The PDK used here is ASAP7 with modified .lib files: the timing, capacitance and power values were changed, while the .lef, .gds and wire RC files are unchanged. All results below are for the modified .lib, and differ from what the original PDK gives.

[src/rtl/mem_access_unit.sv]
// MEM-stage data-memory access unit: issues req/ack bus transactions for loads/stores,
// formats load data for MEM/WB, stalls the pipeline while busy, and flags AdEL/AdES/DBE.
module mem_access_unit #(
  parameter int TIMEOUT = 255,
  parameter int CNT_W   = 8
) (
  input  logic        clk,
  input  logic        reset,
  input  logic        MemRead,
  input  logic        MemWrite,
  input  logic [1:0]  MemSize,
  input  logic        MemSigned,
  input  logic [31:0] ALU_result,
  input  logic [31:0] WriteData,
  input  logic        kill,
  output logic        bus_req,
  output logic        bus_we,
  output logic [31:0] bus_addr,
  output logic [3:0]  bus_be,
  output logic [31:0] bus_wdata,
  input  logic [31:0] bus_rdata,
  input  logic        bus_ack,
  output logic [31:0] MemData,
  output logic        mem_stall,
  output logic        mem_exc,
  output logic [4:0]  exc_code,
  output logic [31:0] bad_vaddr
);

  localparam logic [4:0] EXC_ADEL = 5'd4;
  localparam logic [4:0] EXC_ADES = 5'd5;
  localparam logic [4:0] EXC_DBE  = 5'd7;

  typedef enum logic [1:0] {
    ST_IDLE = 2'd0,
    ST_WAIT = 2'd1,
    ST_DONE = 2'd2
  } state_t;

  state_t             state, state_nxt;
  logic [CNT_W-1:0]   cnt;
  logic [31:0]        addr_q;
  logic [1:0]         size_q;
  logic               sgn_q;
  logic               killed_q;
  logic               dbe_q;
  logic [4:0]         exc_code_q;

  logic               access, misaligned, in_idle, start, mis_exc, tmo, discard;

  function automatic logic [3:0] lane_enables(input logic [1:0] size, input logic [1:0] lane);
    case (size)
      2'b00:   lane_enables = 4'b0001 << lane;
      2'b01:   lane_enables = lane[1] ? 4'b1100 : 4'b0011;
      default: lane_enables = 4'b1111;
    endcase
  endfunction

  function automatic logic [31:0] replicate_store(input logic [1:0] size, input logic [31:0] wd);
    case (size)
      2'b00:   replicate_store = {4{wd[7:0]}};
      2'b01:   replicate_store = {2{wd[15:0]}};
      default: replicate_store = wd;
    endcase
  endfunction

  function automatic logic [31:0] format_load(input logic [31:0] rdata, input logic [1:0] size,
                                              input logic sgn, input logic [1:0] lane);
    logic [31:0] shifted;
    shifted = rdata >> {lane, 3'b000};
    case (size)
      2'b00:   format_load = {{24{sgn & shifted[7]}}, shifted[7:0]};
      2'b01:   format_load = {{16{sgn & shifted[15]}}, shifted[15:0]};
      default: format_load = rdata;
    endcase
  endfunction

  always_comb begin
    case (MemSize)
      2'b00:   misaligned = 1'b0;
      2'b01:   misaligned = ALU_result[0];
      default: misaligned = (ALU_result[1:0] != 2'b00);
    endcase
  end

  // A pending bus-error pulse means the instruction in MEM has faulted; it must not restart.
  assign access   = (MemRead | MemWrite) & ~kill;
  assign in_idle  = (state == ST_IDLE);
  assign start    = in_idle & access & ~misaligned & ~dbe_q;
  assign mis_exc  = in_idle & access & misaligned & ~dbe_q;
  assign tmo      = (state == ST_WAIT) & ~bus_ack & (cnt == CNT_W'(TIMEOUT - 1));
  assign discard  = kill | killed_q;

  assign mem_stall = start | (state == ST_WAIT);
  assign mem_exc   = mis_exc | dbe_q;
  assign exc_code  = mis_exc ? (MemWrite ? EXC_ADES : EXC_ADEL) : exc_code_q;

  always_comb begin
    state_nxt = state;
    case (state)
      ST_IDLE: if (start) state_nxt = ST_WAIT;
      ST_WAIT: begin
        if (bus_ack)  state_nxt = discard ? ST_IDLE : ST_DONE;
        else if (tmo) state_nxt = ST_IDLE;
      end
      ST_DONE: state_nxt = ST_IDLE;
      default: state_nxt = ST_IDLE;
    endcase
  end

  always_ff @(posedge clk) begin
    if (reset) begin
      state      <= ST_IDLE;
      bus_req    <= 1'b0;
      bus_we     <= 1'b0;
      bus_addr   <= '0;
      bus_be     <= '0;
      bus_wdata  <= '0;
      MemData    <= '0;
      exc_code_q <= '0;
      bad_vaddr  <= '0;
      cnt        <= '0;
      addr_q     <= '0;
      size_q     <= '0;
      sgn_q      <= 1'b0;
      killed_q   <= 1'b0;
      dbe_q      <= 1'b0;
    end else begin
      state <= state_nxt;
      dbe_q <= 1'b0;
      case (state)
        ST_IDLE: begin
          if (start) begin
            bus_req   <= 1'b1;
            bus_we    <= MemWrite;
            bus_addr  <= {ALU_result[31:2], 2'b00};
            bus_be    <= lane_enables(MemSize, ALU_result[1:0]);
            bus_wdata <= replicate_store(MemSize, WriteData);
            addr_q    <= ALU_result;
            size_q    <= MemSize;
            sgn_q     <= MemSigned;
            cnt       <= '0;
            killed_q  <= 1'b0;
          end
          if (mis_exc) begin
            exc_code_q <= MemWrite ? EXC_ADES : EXC_ADEL;
            bad_vaddr  <= ALU_result;
          end
        end
        ST_WAIT: begin
          killed_q <= killed_q | kill;
          if (bus_ack) begin
            bus_req <= 1'b0;
            if (!bus_we && !discard)
              MemData <= format_load(bus_rdata, size_q, sgn_q, addr_q[1:0]);
          end else begin
            cnt <= cnt + 1'b1;
            if (tmo) begin
              bus_req <= 1'b0;
              // A flushed instruction cannot take an exception.
              if (!discard) begin
                dbe_q      <= 1'b1;
                exc_code_q <= EXC_DBE;
                bad_vaddr  <= addr_q;
              end
            end
          end
        end
        default: ;
      endcase
    end
  end

endmodule

[config.mk]
export PLATFORM = asap7
export DESIGN_NAME = mem_access_unit
export DESIGN_NICKNAME = d
export VERILOG_FILES = /design/src/rtl/mem_access_unit.sv
export SDC_FILE = /design/constraint.sdc
export NUM_CORES = 1
export LEC_CHECK = 0
export BC_NLDM_LIB_FILES = /design/modified/asap7sc7p5t_AO_RVT_FF_nldm_211120.lib /design/modified/asap7sc7p5t_INVBUF_RVT_FF_nldm_220122.lib /design/modified/asap7sc7p5t_OA_RVT_FF_nldm_211120.lib /design/modified/asap7sc7p5t_SIMPLE_RVT_FF_nldm_211120.lib /design/modified/asap7sc7p5t_SEQ_RVT_FF_nldm_220123.lib
export BUFFER_PORTS_ARGS = -buffer_cell BUFx2_ASAP7_75t_R
export CAP_MARGIN = 10
export CORE_UTILIZATION = 25
export CORNER = BC
export DETAILED_ROUTE_END_ITERATION = 12
export HOLD_SLACK_MARGIN = 5.0
export PLACE_DENSITY = 0.5
export RECOVER_POWER = 25
export SKIP_LAST_GASP = 1
export SYNTH_ARGS = -nofsm -noshare
export SYNTH_HDL_FRONTEND = slang
export SYNTH_SLANG_ARGS = --single-unit
[constraint.sdc]
# times in ps, capacitances in fF
create_clock -name clk -period 380 [get_ports clk]
set_input_delay 76 -clock clk [delete_from_list [all_inputs] [get_ports clk]]
set_output_delay 76 -clock clk [all_outputs]
set_load 2 [all_outputs]
[asap7_excerpts/config.mk]
# From asap7/config.mk (excerpt)
# A value set with ?= is a default, which the design's own settings replace.
export DONT_USE_CELLS          = *x1p*_ASAP7* *xp*_ASAP7*
export DONT_USE_CELLS          += SDF* ICG*
export IO_PLACER_H             ?= M4
export IO_PLACER_V             ?= M5
export MIN_ROUTING_LAYER       ?= M2
export MIN_CLK_ROUTING_LAYER   ?= M4
export MAX_ROUTING_LAYER       ?= M7
[asap7_excerpts/tech.lef]
# From asap7/lef/asap7_tech_1x_201209.lef (excerpt)
LAYER M2
  TYPE ROUTING ;
  DIRECTION HORIZONTAL ;
  WIDTH 0.018 ;
  PITCH 0.045 0.036 ;
END M2
LAYER M3
  TYPE ROUTING ;
  DIRECTION VERTICAL ;
  PITCH 0.036 ;
  WIDTH 0.018 ;
END M3
LAYER M4
  TYPE ROUTING ;
  DIRECTION HORIZONTAL ;
  PITCH 0.048 ;
  WIDTH 0.024 ;
END M4
LAYER M5
  TYPE ROUTING ;
  DIRECTION VERTICAL ;
  PITCH 0.048 ;
  WIDTH 0.024 ;
END M5
LAYER M6
  TYPE ROUTING ;
  DIRECTION HORIZONTAL ;
  PITCH 0.064 ;
  WIDTH 0.032 ;
END M6
LAYER M7
  TYPE ROUTING ;
  DIRECTION VERTICAL ;
  PITCH 0.064 ;
  WIDTH 0.032 ;
  TYPE ROUTING ;
  DIRECTION VERTICAL ;
END M7
# From asap7/lef/asap7sc7p5t_28_R_1x_220121a.lef (excerpt)
SITE asap7sc7p5t
  CLASS CORE ;
  SIZE 0.054 BY 0.270 ;
END asap7sc7p5t
[asap7_excerpts/setRC.tcl]
# From asap7/setRC.tcl (excerpt)
# Resistance in kohm and capacitance in fF, per um of wire. Final timing uses extracted values instead.
set_layer_rc -layer M2 -resistance 4.62311E-02 -capacitance 1.84542E-01
set_layer_rc -layer M3 -resistance 3.63251E-02 -capacitance 1.53955E-01
set_layer_rc -layer M4 -resistance 2.03083E-02 -capacitance 1.89434E-01
set_layer_rc -layer M5 -resistance 1.93005E-02 -capacitance 1.71593E-01
set_layer_rc -layer M6 -resistance 1.18619E-02 -capacitance 1.76146E-01
set_layer_rc -layer M7 -resistance 1.25311E-02 -capacitance 1.47030E-01
set_wire_rc -signal -resistance 3.23151E-02 -capacitance 1.73323E-01
set_wire_rc -clock -resistance 5.13971E-02 -capacitance 1.44549E-01
[asap7_excerpts/modified/cells.lib]
/* Modified .lib (not the original ASAP7 values) */
/* Excerpt of the modified library that the flow read. It holds, for a selection of cell families,
   the type with the most total area after synthesis (run 1). It also covers part of the worst setup
   path after layout (run 1). Delay tables are given for some arcs of that path, cut to the rows and
   columns near its slews and loads. Of an arc's conditions, only those that set its delay on the
   path are kept. The other tables are samples, cut to their first index points. All files have the
   units and conditions of the first. Other cells, attributes and tables are omitted. */
/* /design/modified/asap7sc7p5t_AO_RVT_FF_nldm_211120.lib (modified) */
library (asap7sc7p5t_AO_RVT_FF_nldm_211120) {
  delay_model : table_lookup;
  capacitive_load_unit (1,ff);
  leakage_power_unit : "1pW";
  time_unit : "1ps";
  voltage_unit : "1V";
  nom_voltage : 0.77;
  lu_table_template (delay_template_7x7_x1) {
    variable_1 : input_net_transition;
    variable_2 : total_output_net_capacitance;
  }
  cell (AO21x1_ASAP7_75t_R) {
    area : 0.08748;
    leakage_power () {
      value : 65.6121;
    }
    pin (Y) {
      direction : output;
      function : "(A1 * A2) + (B)";
    }
    pin (A1) {
      direction : input;
      capacitance : 0.458806;
    }
    pin (A2) {
      direction : input;
      capacitance : 0.469288;
    }
    pin (B) {
      direction : input;
      capacitance : 0.469503;
    }
  }
  cell (AOI21x1_ASAP7_75t_R) {
    area : 0.11664;
    pin (Y) {
      direction : output;
      function : "(!A1 * !B) + (!A2 * !B)";
      timing () {
        related_pin : "B";
        timing_sense : negative_unate;
        timing_type : combinational;
        when : "(A1 * !A2)";
        cell_rise (delay_template_7x7_x1) {
          index_1 ("20, 40, 80");
          index_2 ("0.72, 1.44");
          values ( \
            "10.6432, 12.8849", \
            "13.6269, 16.5734", \
            "17.697, 21.4155" \
          );
        }
      }
    }
    pin (A1) {
      direction : input;
      capacitance : 0.917445;
    }
    pin (A2) {
      direction : input;
      capacitance : 0.80643;
    }
    pin (B) {
      direction : input;
      capacitance : 0.918799;
    }
  }
}
/* /design/modified/asap7sc7p5t_INVBUF_RVT_FF_nldm_220122.lib (modified) */
library (asap7sc7p5t_INVBUF_RVT_FF_nldm_211120) {
  lu_table_template (delay_template_7x7_x1) {
    variable_1 : input_net_transition;
    variable_2 : total_output_net_capacitance;
  }
  power_lut_template (power_template_7x7_x1) {
    variable_1 : input_transition_time;
    variable_2 : total_output_net_capacitance;
  }
  cell (BUFx2_ASAP7_75t_R) {
    area : 0.0729;
    leakage_power () {
      value : 45.2289;
    }
    pin (Y) {
      direction : output;
      function : "A";
      timing () {
        related_pin : "A";
        timing_sense : positive_unate;
        timing_type : combinational;
        cell_rise (delay_template_7x7_x1) {
          index_1 ("10, 20");
          index_2 ("2.88, 5.76, 11.52");
          values ( \
            "14.1796, 17.6677, 24.2625", \
            "16.4902, 19.9694, 26.5633" \
          );
        }
      }
      internal_power () {
        related_pin : "A";
        rise_power (power_template_7x7_x1) {
          index_1 ("5, 10");
          index_2 ("1.44, 2.88");
          values ( \
            "0.241078, 0.25208", \
            "0.233862, 0.243442" \
          );
        }
      }
    }
    pin (A) {
      direction : input;
      capacitance : 0.455863;
    }
  }
  cell (INVx1_ASAP7_75t_R) {
    area : 0.04374;
    leakage_power () {
      value : 31.3116;
    }
    pin (Y) {
      direction : output;
      function : "!A";
      timing () {
        related_pin : "A";
        timing_sense : negative_unate;
        timing_type : combinational;
        cell_rise (delay_template_7x7_x1) {
          index_1 ("5, 10");
          index_2 ("0.72, 1.44");
          values ( \
            "3.65512, 5.04493", \
            "4.69528, 6.22841" \
          );
        }
      }
    }
    pin (A) {
      direction : input;
      capacitance : 0.512787;
    }
  }
}
/* /design/modified/asap7sc7p5t_OA_RVT_FF_nldm_211120.lib (modified) */
library (asap7sc7p5t_OA_RVT_FF_nldm_211120) {
  lu_table_template (delay_template_7x7_x1) {
    variable_1 : input_net_transition;
    variable_2 : total_output_net_capacitance;
  }
  power_lut_template (power_template_7x7_x1) {
    variable_1 : input_transition_time;
    variable_2 : total_output_net_capacitance;
  }
  cell (OA211x2_ASAP7_75t_R) {
    area : 0.11664;
    leakage_power () {
      value : 75.8103;
    }
    pin (Y) {
      direction : output;
      function : "(A1 * B * C) + (A2 * B * C)";
      timing () {
        related_pin : "A1";
        timing_sense : positive_unate;
        timing_type : combinational;
        cell_rise (delay_template_7x7_x1) {
          index_1 ("5, 10, 20");
          index_2 ("1.44, 2.88");
          values ( \
            "12.7769, 14.6807", \
            "13.7139, 15.5546", \
            "15.518, 17.4033" \
          );
        }
      }
      internal_power () {
        related_pin : "C";
        when : "(!A1 * A2 * B)";
        rise_power (power_template_7x7_x1) {
          index_1 ("5, 10, 20");
          index_2 ("1.44, 2.88");
          values ( \
            "0.178985, 0.183664", \
            "0.177325, 0.181845", \
            "0.175265, 0.179084" \
          );
        }
      }
    }
    pin (A1) {
      direction : input;
      capacitance : 0.378816;
    }
    pin (A2) {
      direction : input;
      capacitance : 0.399293;
    }
    pin (B) {
      direction : input;
      capacitance : 0.305912;
    }
    pin (C) {
      direction : input;
      capacitance : 0.313083;
    }
  }
}
/* /design/modified/asap7sc7p5t_SIMPLE_RVT_FF_nldm_211120.lib (modified) */
library (asap7sc7p5t_SIMPLE_RVT_FF_nldm_250407) {
  lu_table_template (delay_template_7x7) {
    variable_1 : input_net_transition;
    variable_2 : total_output_net_capacitance;
  }
  cell (AND2x2_ASAP7_75t_R) {
    area : 0.08748;
    cell_leakage_power : 50.2642;
    leakage_power () {
      value : 50.2642;
    }
    pin (Y) {
      direction : output;
      function : "(A * B)";
    }
    pin (A) {
      direction : input;
      capacitance : 0.52594;
    }
    pin (B) {
      direction : input;
      capacitance : 0.53662;
    }
  }
  cell (AND5x1_ASAP7_75t_R) {
    area : 0.11664;
    pin (Y) {
      direction : output;
      function : "(A * B * C * D * E)";
      timing () {
        related_pin : "E";
        timing_sense : positive_unate;
        timing_type : combinational;
        cell_fall (delay_template_7x7) {
          index_1 ("5, 10, 20");
          index_2 ("11.52, 23.04, 46.08");
          values ( \
            "30.9938, 50.493, 89.371", \
            "32.247, 51.7416, 90.6229", \
            "34.7211, 54.2328, 93.1217" \
          );
        }
      }
    }
    pin (A) {
      direction : input;
      capacitance : 0.526176;
    }
    pin (B) {
      direction : input;
      capacitance : 0.484566;
    }
    pin (C) {
      direction : input;
      capacitance : 0.483252;
    }
    pin (D) {
      direction : input;
      capacitance : 0.482953;
    }
    pin (E) {
      direction : input;
      capacitance : 0.521177;
    }
  }
  cell (NAND2x1_ASAP7_75t_R) {
    area : 0.08748;
    cell_leakage_power : 51.116;
    leakage_power () {
      value : 51.116;
    }
    pin (Y) {
      direction : output;
      function : "(!A) + (!B)";
      timing () {
        related_pin : "A";
        timing_sense : negative_unate;
        timing_type : combinational;
        cell_rise (delay_template_7x7) {
          index_1 ("40, 80, 160");
          index_2 ("5.76, 11.52");
          values ( \
            "22.1034, 32.1658", \
            "29.6448, 41.4374", \
            "40.4095, 56.0085" \
          );
        }
      }
    }
    pin (A) {
      direction : input;
      capacitance : 1.07898;
    }
    pin (B) {
      direction : input;
      capacitance : 1.08055;
    }
  }
  cell (NOR2x1_ASAP7_75t_R) {
    area : 0.08748;
    cell_leakage_power : 32.5698;
    leakage_power () {
      value : 32.5698;
    }
    pin (Y) {
      direction : output;
      function : "(!A * !B)";
      timing () {
        related_pin : "B";
        timing_sense : negative_unate;
        timing_type : combinational;
        cell_fall (delay_template_7x7) {
          index_1 ("10, 20, 40");
          index_2 ("0.72, 1.44, 2.88");
          values ( \
            "8.01593, 10.2517, 14.2145", \
            "9.95563, 12.9119, 17.6396", \
            "12.5613, 16.4041, 22.6084" \
          );
        }
      }
    }
    pin (A) {
      direction : input;
      capacitance : 1.01318;
    }
    pin (B) {
      direction : input;
      capacitance : 1.0269;
    }
  }
  cell (OR2x2_ASAP7_75t_R) {
    area : 0.08748;
    pin (Y) {
      direction : output;
      function : "(A) + (B)";
      timing () {
        related_pin : "A";
        timing_sense : positive_unate;
        timing_type : combinational;
        cell_fall (delay_template_7x7) {
          index_1 ("10, 20, 40");
          index_2 ("1.44, 2.88");
          values ( \
            "16.0255, 18.2351", \
            "18.0369, 20.2474", \
            "21.1328, 23.4169" \
          );
        }
      }
    }
    pin (A) {
      direction : input;
      capacitance : 0.493742;
    }
    pin (B) {
      direction : input;
      capacitance : 0.491956;
    }
  }
  cell (OR3x1_ASAP7_75t_R) {
    area : 0.08748;
    cell_leakage_power : 40.7718;
    leakage_power () {
      value : 40.7718;
    }
    pin (Y) {
      direction : output;
      function : "(A) + (B) + (C)";
    }
    pin (A) {
      direction : input;
      capacitance : 0.562178;
    }
    pin (B) {
      direction : input;
      capacitance : 0.527341;
    }
    pin (C) {
      direction : input;
      capacitance : 0.55579;
    }
  }
  cell (TIELOx1_ASAP7_75t_R) {
    area : 0.04374;
    cell_leakage_power : 0.81391;
    leakage_power () {
      value : 0.81391;
    }
    pin (L) {
      direction : output;
      function : "0";
    }
  }
  cell (XOR2x2_ASAP7_75t_R) {
    area : 0.16038;
    cell_leakage_power : 151.411;
    leakage_power () {
      value : 151.411;
    }
    pin (Y) {
      direction : output;
      function : "(A * !B) + (!A * B)";
      timing () {
        related_pin : "A";
        timing_sense : non_unate;
        timing_type : combinational;
        cell_rise (delay_template_7x7) {
          index_1 ("5, 10");
          index_2 ("1.44, 2.88, 5.76");
          values ( \
            "15.2561, 16.9635, 19.87", \
            "16.2252, 17.9353, 20.8413" \
          );
        }
      }
    }
    pin (A) {
      direction : input;
      capacitance : 1.0257;
    }
    pin (B) {
      direction : input;
      capacitance : 1.11419;
    }
  }
}
/* /design/modified/asap7sc7p5t_SEQ_RVT_FF_nldm_220123.lib (modified) */
library (asap7sc7p5t_SEQ_RVT_FF_nldm_220123) {
  lu_table_template (delay_template_7x7) {
    variable_1 : input_net_transition;
    variable_2 : total_output_net_capacitance;
  }
  power_lut_template (passive_power_template_7x1) {
    variable_1 : input_transition_time;
  }
  cell (DFFHQNx1_ASAP7_75t_R) {
    area : 0.2916;
    leakage_power () {
      value : 122.065;
    }
    pin (QN) {
      direction : output;
      function : "IQN";
      timing () {
        related_pin : "CLK";
        timing_sense : non_unate;
        timing_type : rising_edge;
        cell_rise (delay_template_7x7) {
          index_1 ("5, 10");
          index_2 ("0.72, 1.44");
          values ( \
            "23.966, 26.3312", \
            "25.0827, 27.4197" \
          );
        }
      }
    }
    pin (CLK) {
      direction : input;
      capacitance : 0.354967;
      internal_power () {
        when : "(!D * !QN)";
        fall_power (passive_power_template_7x1) {
          index_1 ("5, 10");
          values ( \
            "0.715339, 0.709565" \
          );
        }
      }
    }
    pin (D) {
      direction : input;
      capacitance : 0.422518;
    }
    ff (IQN,IQNN) {
      clocked_on : "CLK";
      next_state : "!D";
    }
  }
}
(results with the modified .lib)
* The excerpt's cells in the synthesized netlist (run 1)
** Instances and area
- DFFHQNx1 :: number 154, area 44.906 um^2
- OA211x2 :: number 154, area 17.963 um^2
- BUFx2 :: number 187, area 13.632 um^2
- AO21x1 :: number 86, area 7.523 um^2
- INVx1 :: number 169, area 7.392 um^2
- OR3x1 :: number 69, area 6.036 um^2
- AND2x2 :: number 34, area 2.974 um^2
- NAND2x1 :: number 21, area 1.837 um^2
- AOI21x1 :: number 6, area 0.700 um^2
- NOR2x1 :: number 5, area 0.437 um^2
- OR2x2 :: number 5, area 0.437 um^2
- XOR2x2 :: number 1, area 0.160 um^2
- AND5x1 :: number 1, area 0.117 um^2
- TIELOx1 :: number 1, area 0.044 um^2
- other types (17) :: number 174, area 20.747 um^2
- total :: number 1067, area 124.907 um^2

* Cell delays on the worst setup path of the routed design (run 1)
Loads are pin plus wire capacitance. Wire resistance can move a delay away from a plain table lookup.
** Start of the path
- Kind :: input-to-output
- Input arrival :: 76.0 ps
** Arc by arc
- BUFx2 :: pins A -> Y, edges fall -> fall, wire delay to the input 0.2 ps, slew at the input 0.6 ps, output load 3.80 fF, arc delay 12.9 ps, arrival at the output 89.1 ps
- OR2x2 :: pins A -> Y, edges fall -> fall, wire delay to the input 0.2 ps, slew at the input 11.3 ps, output load 0.58 fF, arc delay 15.0 ps, arrival at the output 104.2 ps
- AND5x1 :: pins E -> Y, edges fall -> fall, wire delay to the input 0.0 ps, slew at the input 5.2 ps, output load 17.58 fF, arc delay 36.1 ps, arrival at the output 140.3 ps
- NAND2x1 :: pins A -> Y, edges fall -> rise, wire delay to the input 6.3 ps, slew at the input 75.2 ps, output load 6.82 fF, arc delay 30.6 ps, arrival at the output 177.2 ps
- NOR2x1 :: pins B -> Y, edges rise -> fall, wire delay to the input 0.6 ps, slew at the input 39.3 ps, output load 2.06 fF, arc delay 18.8 ps, arrival at the output 196.6 ps
- AOI21x1 :: pins B -> Y, edges fall -> rise, wire delay to the input 0.2 ps, slew at the input 22.5 ps, output load 0.75 fF, arc delay 11.1 ps, arrival at the output 207.9 ps
- BUFx2 :: pins A -> Y, edges rise -> rise, wire delay to the input 0.1 ps, slew at the input 12.8 ps, output load 3.22 fF, arc delay 15.0 ps, arrival at the output 223.0 ps
** At the end point
- Arrival :: 223.6 ps
- Required time :: 304.0 ps
- Slack :: 80.4 ps

(results with the modified .lib)
==> results of run 1 <==
## flip-flops by register name (all words and copies together), names as in the netlist
name and cells:
size_q 2, cnt 8, bus_be 4, MemData 32, exc_code_q 5, bus_we 1
sgn_q 1, killed_q 1, bus_wdata 32, bad_vaddr 32, bus_req 1, state 2
dbe_q 1, addr_q 32
## cell usage after synthesis, drive strengths merged (3+ instances only)
cell type and n:
AO221 8, AOI211 16, OA211 154, INV 169
OR5 4, OR4 4, AO22 16, OA21 55
AOI21 6, OR3 69, AO32 16, AND2 34
AO21 116, NOR2 6, AND3 8, NAND2 21
OR2 6, OAI21 3, DFFHQN 154, BUF 195
## worst min-delay path, cell delays in order, from the launching register on
cell and delay, ps:
DFFHQNx1_ASAP7_75t_R 33, OR3x1_ASAP7_75t_R 12, AOI221x1_ASAP7_75t_R 10
## layer usage
| metal | wire length (um) | global-route usage [%] |
|---|---|---|
| M2 | 1460 | 16.6 |
| M3 | 1540 | 12.7 |
| M4 | 351 | 3.51 |
| M5 | 201 | 3.06 |
| M6 | 0 | 0 |
| M7 | 0 | 0 |
## where the power goes
group	switching [uW]	internal (uW)	total (uW)
registers	13.7	659	673
clock network	244	602	847
logic	149	166	315
## worst paths after layout
path	depth (start not counted)	end	from	slack, ps
worst min register to register	2	cnt[3]$_SDFFE_PP0P_	cnt[2]$_SDFFE_PP0P_	26
worst min-delay path	2	cnt[3]$_SDFFE_PP0P_	cnt[2]$_SDFFE_PP0P_	26
worst max-delay path	7	exc_code[0]	MemWrite	80
worst max register to register	5	bad_vaddr[21]$_SDFFE_PP0P_	cnt[3]$_SDFFE_PP0P_	154
## cell type report
cell class | count | area share, %
Clock buffer | 22 | 5.01
Tap cell | 164 | 3.38
Tie cell | 2 | 0.0619
Multi-Input combinational cell | 548 | 40.7
Inverter | 169 | 5.23
Timing Repair Buffer | 249 | 13.0
Sequential cell | 154 | 31.8
Clock inverter | 10 | 0.826
## kinds of logic after synthesis
| family | share of synthesized area, % |
|---|---|
| AO/OA/AOI/OAI | 34.8 |
| buffers and inverters | 18.0 |
| AND/OR/NAND/NOR | 11.1 |
| flip-flops | 36.0 |
| XOR/XNOR | 0.128 |
| other | 0.0350 |
## per-stage QoR
| stage | setup WS [ps] | area, um2 | util, % | total power (uW) | cells |
|---|---|---|---|---|---|
| global placement | 83.8 | 133 | 27.0 | 1000 | 1286 |
| floorplan | 124 | 125 | - | 948 | 1068 |
| finish | 80.4 | 141 | 28.6 | 1830 | 1318 |
| CTS | 74.0 | 141 | 28.6 | 1840 | 1318 |
| global route | 67.0 | 141 | 28.6 | 1890 | 1318 |
| detailed placement | 83.2 | 133 | 27.0 | 1000 | 1286 |
==> tab_implementation.tex, run 1 <==
\begin{tabular}{lr}
\hline
Metric & Value \\
\hline
\multicolumn{2}{l}{\textbf{Finish}} \\
Most common cell after layout, fill and taps aside & BUFx2\_ASAP7\_75t\_R \\
Nets & 1246 \\
Count of filler cells inserted in the layout & 2254 \\
Diode insertion count for antenna repair & 0 \\
Layout overhead on the synthesized area & 13.1\% \\
Fraction of final layout cells with drive strength greater than 1 & 48.7\% \\
Most frequent cells in the layout & BUFx2\_ASAP7\_75t\_R, INVx1\_ASAP7\_75t\_R, DFFHQNx1\_ASAP7\_75t\_R, OA211x2\_ASAP7\_75t\_R, AO21x1\_ASAP7\_75t\_R \\
Combined area of the multi-input logic cells & 57.5 um2 \\
Sequential cell area in the final layout & 44.9 um2 \\
\multicolumn{2}{l}{\textbf{STA}} \\
Highest attainable clock frequency & 3340 MHz \\
Worst rel slew slack & 14.8\% \\
Worst hold slack & 26.2 ps \\
Unrepaired setup endpoints after global routing & no \\
Part of the cycle the worst path needs & 78.8\% \\
Worst setup skew after layout & 21.8 ps \\
Setup TNS after final layout & 0 ps \\
Final worst path period need & 300 ps \\
Final count of pins violating max slew & 0 \\
Setup violation total in the final timing report & 0 \\
Actual transition at the worst max-transition pin & 273 ps \\
Final number of hold-violating endpoints & 0 \\
\multicolumn{2}{l}{\textbf{Logic synthesis}} \\
Unique masters post-synth & 31 \\
Avg Cell Area, Syn & 0.117 um2 \\
Share of the synthesized area in the top cell type & 36.0\% \\
Top cells by area, synth & DFFHQNx1\_ASAP7\_75t\_R, OA211x2\_ASAP7\_75t\_R, BUFx2\_ASAP7\_75t\_R, AO21x1\_ASAP7\_75t\_R, INVx1\_ASAP7\_75t\_R \\
Predominant post-synthesis flop cell & DFFHQNx1\_ASAP7\_75t\_R \\
Number of warnings issued by yosys & 1 \\
Synthesized area & 125 um2 \\
Share of the yosys chip area belonging to registers & 36.0\% \\
Flip-flop and latch count after synthesis & 154 \\
Post-synthesis async set-or-reset flop share & 0\% \\
Cell type contributing the most total cell area after synthesis & DFFHQNx1\_ASAP7\_75t\_R \\
Number of instances in the synthesized netlist & 1067 \\
\multicolumn{2}{l}{\textbf{Pwr}} \\
Leakage power figure & 0.0636 uW \\
Power per Cell Area & 13000 nW/um2 \\
Max VDD drop & 4490 uV \\
\multicolumn{2}{l}{\textbf{Floorplan}} \\
Number of core rows & 82 \\
Starting Density & 25.3\% \\
Die area & 593 um2 \\
Top-level I/O count & 246 \\
Std-Cell Core Area & 494 um2 \\
Die width & 24.4 um \\
Height of the die & 24.4 um \\
\multicolumn{2}{l}{\textbf{Global route}} \\
Overall routing resource usage & 7.23\% \\
Global-route wire length before repair & 5.18 mm \\
Total congestion overflow after global routing & 0 \\
Vias in the first global route & 8763 \\
Maximum number of pins on one net before global-route repair & 111 \\
\multicolumn{2}{l}{\textbf{Worst setup path}} \\
Kind of launch point of the worst setup path & input pin \\
Crit path cell chain & BUFx2 -> OR2x2 -> AND5x1 -> NAND2x1 -> NOR2x1 -> AOI21x1 -> BUFx2 \\
Critical Path AT & 224 ps \\
Crit path largest cell delay & 36 ps \\
Top Family by Delay on Critical Path & simple AND/OR/NAND/NOR gates \\
Slowest cell on crit path & AND5x1\_ASAP7\_75t\_R \\
Buffers plus inverters on the worst setup path & 2 \\
Largest fanout on the critical path & 25 \\
Cell with the most instances on the worst path & BUFx2\_ASAP7\_75t\_R \\
Endpoint required time on the critical path & 304 ps \\
Kind of end point of the critical path & output port \\
Type of the setup path with the least slack & input pin to output port \\
\multicolumn{2}{l}{\textbf{Routing}} \\
Average wire per standard cell & 2.70 um \\
Vias after detailed routing & 9731 \\
Total detailed-routing wirelength & 3.56 mm \\
Vias per std cell & 7.38 \\
Iteration count of the initial detailed-routing pass & 4 \\
Remaining routing DRC violations & 0 \\
Count of routing violations after the opening detailed-route iteration & 303 \\
Post-route ant nets & 0 \\
\multicolumn{2}{l}{\textbf{CTS}} \\
Clk slew on worst S/H paths & 9 ps \\
Master cell of the clock root buffer & BUFx8\_ASAP7\_75t\_R \\
Post-CTS setup repair buffer count & 0 \\
CTS tree & done \\
Later-pin clock latency in the skew report & 62 ps \\
Sink Count & 154 \\
Number of H-tree levels & 4 \\
Largest buffer count on any clock path & 2 \\
Post-CTS Hold Buffers & 0 \\
\# resized after CTS & 0 \\
Cts bufs inserted & 17 \\
\multicolumn{2}{l}{\textbf{Placed design}} \\
Final RePlAce weighted congestion & 0.544 \\
PortBufs & 243 \\
Half-perimeter wire length of the detailed placement result & 2.43 mm \\
\multicolumn{2}{l}{\textbf{Outcome}} \\
Violations in the final reports & max-capacitance violations \\
Run status & finished, violations left \\
\multicolumn{2}{l}{\textbf{Hold path}} \\
Type of the tightest min-delay check & flip-flop to flip-flop \\
\multicolumn{2}{l}{\textbf{Run}} \\
MaxCap Viol Count & 1 \\
\hline
\end{tabular}
No activity file was read; power rests on OpenSTA's default activity.
==> run 2, diff against run 1 <==
ABC_AREA = 1   (was not set)
clock period = 289 ps   (was 380 ps; I/O delays follow)
(results with the modified .lib)
==> tab_implementation.tex, run 2 <==
\begin{tabular}{lr}
\hline
Metric & Value \\
\hline
\multicolumn{2}{l}{\textbf{Finish}} \\
Nets & 1572 \\
Layout overhead on the synthesized area & 15.6\% \\
Most common cell after layout, fill and taps aside & INVx1\_ASAP7\_75t\_R \\
Most frequent cells in the layout & INVx1\_ASAP7\_75t\_R, BUFx2\_ASAP7\_75t\_R, OAI21x1\_ASAP7\_75t\_R, NAND2x1\_ASAP7\_75t\_R, DFFHQNx1\_ASAP7\_75t\_R \\
Area of all placed cells without fillers & 165 um2 \\
Diode insertion count for antenna repair & 0 \\
Fin util & 29.1\% \\
Fraction of final layout cells with drive strength greater than 1 & 28.4\% \\
\multicolumn{2}{l}{\textbf{Routing}} \\
Vias per std cell & 6.31 \\
Count of routing violations after the opening detailed-route iteration & 164 \\
Iteration count of the initial detailed-routing pass & 4 \\
M2 WL & 1.43 mm \\
Remaining routing DRC violations & 0 \\
Highest Signal Layer & M5 \\
M4 WL & 275 um \\
Post-route ant nets & 0 \\
Total detailed-routing wirelength & 3.63 mm \\
Average wire per standard cell & 2.19 um \\
Vias after detailed routing & 10400 \\
Routed M3 length & 1.72 mm \\
\multicolumn{2}{l}{\textbf{Global route}} \\
Overall routing resource usage & 6.69\% \\
Maximum number of pins on one net before global-route repair & 54 \\
Vias in the first global route & 10100 \\
Global-route wire length before repair & 5.50 mm \\
Total congestion overflow after global routing & 0 \\
\multicolumn{2}{l}{\textbf{Floorplan}} \\
Top-level I/O count & 246 \\
Height of the die & 25.9 um \\
Die width & 25.9 um \\
Starting Density & 25.2\% \\
Die area & 670 um2 \\
Std-Cell Core Area & 566 um2 \\
Number of core rows & 88 \\
\multicolumn{2}{l}{\textbf{Pwr}} \\
Max VDD drop & 4050 uV \\
Power consumption & 2370 uW \\
Power per Cell Area & 14400 nW/um2 \\
Leakage power figure & 0.0726 uW \\
\multicolumn{2}{l}{\textbf{Logic synthesis}} \\
Share of the synthesized area in the top cell type & 31.5\% \\
Unique masters post-synth & 28 \\
Synthesized area & 143 um2 \\
Avg Cell Area, Syn & 0.110 um2 \\
Flip-flop and latch count after synthesis & 154 \\
Number of instances in the synthesized netlist & 1298 \\
Predominant post-synthesis flop cell & DFFHQNx1\_ASAP7\_75t\_R \\
Post-synthesis async set-or-reset flop share & 0\% \\
Synth top cells by count & INVx1\_ASAP7\_75t\_R, OAI21x1\_ASAP7\_75t\_R, NAND2x1\_ASAP7\_75t\_R \\
Share of the yosys chip area belonging to registers & 31.5\% \\
Top cells by area, synth & DFFHQNx1\_ASAP7\_75t\_R, OAI21x1\_ASAP7\_75t\_R, NAND2x1\_ASAP7\_75t\_R, INVx1\_ASAP7\_75t\_R, AO21x1\_ASAP7\_75t\_R \\
Most frequent cell after synthesis & INVx1\_ASAP7\_75t\_R \\
Number of warnings issued by yosys & 1 \\
Cell type contributing the most total cell area after synthesis & DFFHQNx1\_ASAP7\_75t\_R \\
\multicolumn{2}{l}{\textbf{Placed design}} \\
PortBufs & 243 \\
Pre-CTS worst setup slack & 58.0 ps \\
Half-perimeter wire length of the detailed placement result & 2.79 mm \\
Cell Area, Placed & 158 um2 \\
Final RePlAce weighted congestion & 0.565 \\
\multicolumn{2}{l}{\textbf{CTS}} \\
Clk slew on worst S/H paths & 8 ps \\
\# resized after CTS & 0 \\
Post-CTS setup repair buffer count & 0 \\
Number of H-tree levels & 4 \\
Cts bufs inserted & 17 \\
Post-CTS Hold Buffers & 0 \\
Sink Count & 154 \\
Master cell of the clock root buffer & BUFx8\_ASAP7\_75t\_R \\
Largest buffer count on any clock path & 2 \\
Later-pin clock latency in the skew report & 50 ps \\
CTS tree & done \\
\multicolumn{2}{l}{\textbf{STA}} \\
Setup violation total in the final timing report & 0 \\
Actual transition at the worst max-transition pin & 159 ps \\
Highest attainable clock frequency & 4300 MHz \\
Final number of hold-violating endpoints & 0 \\
Final count of pins violating max slew & 0 \\
Worst path setup slack after routing & 56.4 ps \\
Worst setup skew after layout & 6.55 ps \\
Setup TNS after final layout & 0 ps \\
Final worst path period need & 233 ps \\
Unrepaired setup endpoints after global routing & no \\
Worst rel slew slack & 50.2\% \\
Part of the cycle the worst path needs & 80.5\% \\
\multicolumn{2}{l}{\textbf{Worst setup path}} \\
R2R cell count & 8 \\
Type of the setup path with the least slack & input pin to output port \\
Critical Path AT & 175 ps \\
Largest fanout on the critical path & 23 \\
Worst R2R Setup Slack & 68 ps \\
Kind of end point of the critical path & output port \\
Kind of launch point of the worst setup path & input pin \\
Endpoint required time on the critical path & 231 ps \\
\multicolumn{2}{l}{\textbf{Outcome}} \\
Run status & complete, no violations \\
\multicolumn{2}{l}{\textbf{Run}} \\
MaxCap Viol Count & 0 \\
\multicolumn{2}{l}{\textbf{Hold path}} \\
Cell depth of the worst min-delay path & 3 \\
Type of the tightest min-delay check & input pin to flip-flop \\
\hline
\end{tabular}
==> run 2: through the flow <==
step,std cells,hold slack (ps)
final,1655,17.9
after global routing,1655,14.1
after CTS,1655,15.3
after detailed placement,1624,21.9
after global placement,1624,21.7
after floorplan,1299,21.1
==> run 2: final timing paths <==
check / endpoint / start
setup / recovery: exc_code[1] / MemSize[1]
hold / removal: addr_q[10]$_SDFFE_PP0P_ / ALU_result[10]
setup reg to reg: MemData[21]$_SDFFE_PP0P_ / state[1]$_SDFFE_PP0P_
hold reg to reg: bus_wdata[2]$_SDFFE_PP0P_ / bus_wdata[2]$_SDFFE_PP0P_
==> run 2: layout make-up <==
class | instances | area (um2)
fill | 2671 | 401
clock buffer | 23 | 6.58
timing repair buffer | 259 | 19.6
tie | 2 | 0.0875
inverter | 367 | 17.1
multi-input combinational | 666 | 70.8
sequential | 154 | 44.9
clock inverter | 8 | 0.642
tap | 176 | 5.13
==> run 2: kinds of logic after synthesis <==
kind of cell / synth area share [%]
other: 0.0307
buffers and inverters: 18.7
xor gates and xnor gates: 0.112
DFF: 31.5
and+or+nand+nor: 17.9
AOI/OAI and AO/OA: 31.8
==> run 2: per-layer routing <==
layer  vias to the layer above  track usage, %
M1                        4263               -
M2                        5508            14.3
M3                         500            12.9
M4                         178            2.71
M5                           0            2.89
M6                           0               0
M7                           -               0
==> run 2: worst max-delay path, cell delays in order <==
cell and delay (ps):
BUFx2_ASAP7_75t_R 11, BUFx2_ASAP7_75t_R 32, NAND2x1_ASAP7_75t_R 14, OAI21x1_ASAP7_75t_R 11, NAND2x2_ASAP7_75t_R 16, NAND2x1_ASAP7_75t_R 5
INVx1_ASAP7_75t_R 6, BUFx2_ASAP7_75t_R 13
==> run 2: where the power goes <==
group	internal, uW	switching (uW)	leakage, uW
Sequential	862	25.0	0.0204
Combinational	201	278	0.0484
Clock	704	302	0.00385
Total	1770	605	0.0726
==> run 3, diff against run 2 <==
ABC_AREA = 0   (was 1)
clock period = 220 ps   (was 289 ps; I/O delays follow)
(results with the modified .lib)
==> tab_implementation.tex, run 3 (synthesized netlist as in run 1, its figures left out) <==
\begin{tabular}{lr}
\hline
Metric & Value \\
\hline
\multicolumn{2}{l}{\textbf{Outcome}} \\
Run status & complete, no violations \\
\multicolumn{2}{l}{\textbf{CTS}} \\
Later-pin clock latency in the skew report & 49 ps \\
Sink Count & 154 \\
Master cell of the clock root buffer & BUFx8\_ASAP7\_75t\_R \\
Post-CTS Hold Buffers & 0 \\
Largest buffer count on any clock path & 2 \\
Post-CTS setup repair buffer count & 0 \\
Cts bufs inserted & 17 \\
\# resized after CTS & 0 \\
Clk slew on worst S/H paths & 8 ps \\
CTS tree & done \\
Number of H-tree levels & 4 \\
\multicolumn{2}{l}{\textbf{Run}} \\
MaxCap Viol Count & 0 \\
\multicolumn{2}{l}{\textbf{Worst setup path}} \\
Critical Path AT & 160 ps \\
Kind of launch point of the worst setup path & flip-flop \\
Crit path cell chain & AND5x1 -> NAND2x1 -> NOR2x1 -> AOI21x1 -> BUFx2 \\
Slowest cell on crit path & DFFHQNx1\_ASAP7\_75t\_R \\
Kind of end point of the critical path & output port \\
Largest fanout on the critical path & 6 \\
Type of the setup path with the least slack & flip-flop to output port \\
Endpoint required time on the critical path & 176 ps \\
Crit path largest cell delay & 34 ps \\
\multicolumn{2}{l}{\textbf{Finish}} \\
Fin util & 29.0\% \\
Layout overhead on the synthesized area & 14.6\% \\
Count of filler cells inserted in the layout & 2299 \\
Most common cell after layout, fill and taps aside & BUFx2\_ASAP7\_75t\_R \\
Nets & 1264 \\
Most frequent cells in the layout & BUFx2\_ASAP7\_75t\_R, INVx1\_ASAP7\_75t\_R, DFFHQNx1\_ASAP7\_75t\_R, OA211x2\_ASAP7\_75t\_R, AO21x1\_ASAP7\_75t\_R \\
Fraction of final layout cells with drive strength greater than 1 & 49.6\% \\
Diode insertion count for antenna repair & 0 \\
\multicolumn{2}{l}{\textbf{Placed design}} \\
PortBufs & 243 \\
Half-perimeter wire length of the detailed placement result & 2.52 mm \\
Final RePlAce weighted congestion & 0.568 \\
\multicolumn{2}{l}{\textbf{Routing}} \\
M4 WL & 350 um \\
Vias per std cell & 7.50 \\
Post-route ant nets & 0 \\
Remaining routing DRC violations & 0 \\
Highest Signal Layer & M5 \\
Iteration count of the initial detailed-routing pass & 3 \\
M2 WL & 1.45 mm \\
Vias after detailed routing & 10000 \\
Routed M3 length & 1.62 mm \\
Count of routing violations after the opening detailed-route iteration & 219 \\
Total detailed-routing wirelength & 3.63 mm \\
Average wire per standard cell & 2.72 um \\
\multicolumn{2}{l}{\textbf{STA}} \\
Unrepaired setup endpoints after global routing & no \\
Worst rel slew slack & 58.4\% \\
Worst hold slack & 13.6 ps \\
Setup TNS after final layout & 0 ps \\
Highest attainable clock frequency & 4910 MHz \\
Actual transition at the worst max-transition pin & 133 ps \\
Worst setup skew after layout & 3.39 ps \\
Part of the cycle the worst path needs & 92.6\% \\
Final worst path period need & 204 ps \\
Final number of hold-violating endpoints & 0 \\
Final count of pins violating max slew & 0 \\
Setup violation total in the final timing report & 0 \\
\multicolumn{2}{l}{\textbf{Hold path}} \\
Type of the tightest min-delay check & input pin to flip-flop \\
\multicolumn{2}{l}{\textbf{Floorplan}} \\
Die area & 593 um2 \\
Std-Cell Core Area & 494 um2 \\
Top-level I/O count & 246 \\
Number of core rows & 82 \\
Height of the die & 24.4 um \\
Die width & 24.4 um \\
Starting Density & 25.3\% \\
\multicolumn{2}{l}{\textbf{Global route}} \\
Global-route wire length before repair & 5.20 mm \\
Maximum number of pins on one net before global-route repair & 79 \\
Total congestion overflow after global routing & 0 \\
Vias in the first global route & 8890 \\
Overall routing resource usage & 7.30\% \\
\multicolumn{2}{l}{\textbf{Pwr}} \\
Max VDD drop & 5270 uV \\
Leakage power figure & 0.0644 uW \\
Power per Cell Area & 22400 nW/um2 \\
\hline
\end{tabular}
[run 3: layer usage]
metal	vias to the layer above	track usage [%]
M7	-	0
M3	608	13.1
M6	0	0
M4	172	3.79
M1	3762	-
M2	5482	16.2
M5	0	2.97
[run 3: stage by stage]
stage	std cells	setup WS [ps]	power (uW)	area (um2)
after floorplan	1068	28.4	1640	125
after global placement	1304	25.5	1750	135
after detailed placement	1304	25.7	1750	135
after CTS	1336	11.9	3240	143
after global routing	1336	5.65	3300	143
final	1336	16.3	3210	143
[run 3: area by class of cell]
type	instances	area, um2	area share (%)
Multi-Input combinational cell	548	57.5	40.2
Inverter	169	7.41	5.18
Sequential cell	154	44.9	31.4
Tap cell	164	4.78	3.34
Timing Repair Buffer	267	20.1	14.1
Clock buffer	28	7.89	5.51
Tie cell	2	0.0875	0.0611
Clock inverter	4	0.350	0.245
[run 3: report_power, final]
group / internal, uW / switching [uW] / leakage [uW] / total [uW]
sequential: 1140 / 17.5 / 0.0204 / 1160
clock: 1090 / 391 / 0.00433 / 1490
combinational: 296 / 270 / 0.0396 / 565
total: 2530 / 678 / 0.0644 / 3210
[run 3: worst max-delay path: cells and delay by family, from the launching register on]
kind,cells,cell delay [ps]
AOI/OAI and AO/OA,1,7
buffers and inverters,1,14
DFF,1,34
and+or+nand+nor,3,56
[run 3: path summary, 6_finish.rpt]
check / slack, ps / endpoint / from / cells after the start
setup / recovery: 16 / exc_code[0] / state[0]$_SDFFE_PP0P_ / 5
hold / removal: 14 / state[1]$_SDFFE_PP0P_ / bus_ack / 2
setup reg to reg: 36 / bad_vaddr[25]$_SDFFE_PP0P_ / cnt[2]$_SDFFE_PP0P_ / 6
hold reg to reg: 27 / exc_code_q[2]$_SDFFE_PP0P_ / exc_code_q[2]$_SDFFE_PP0P_ / 1
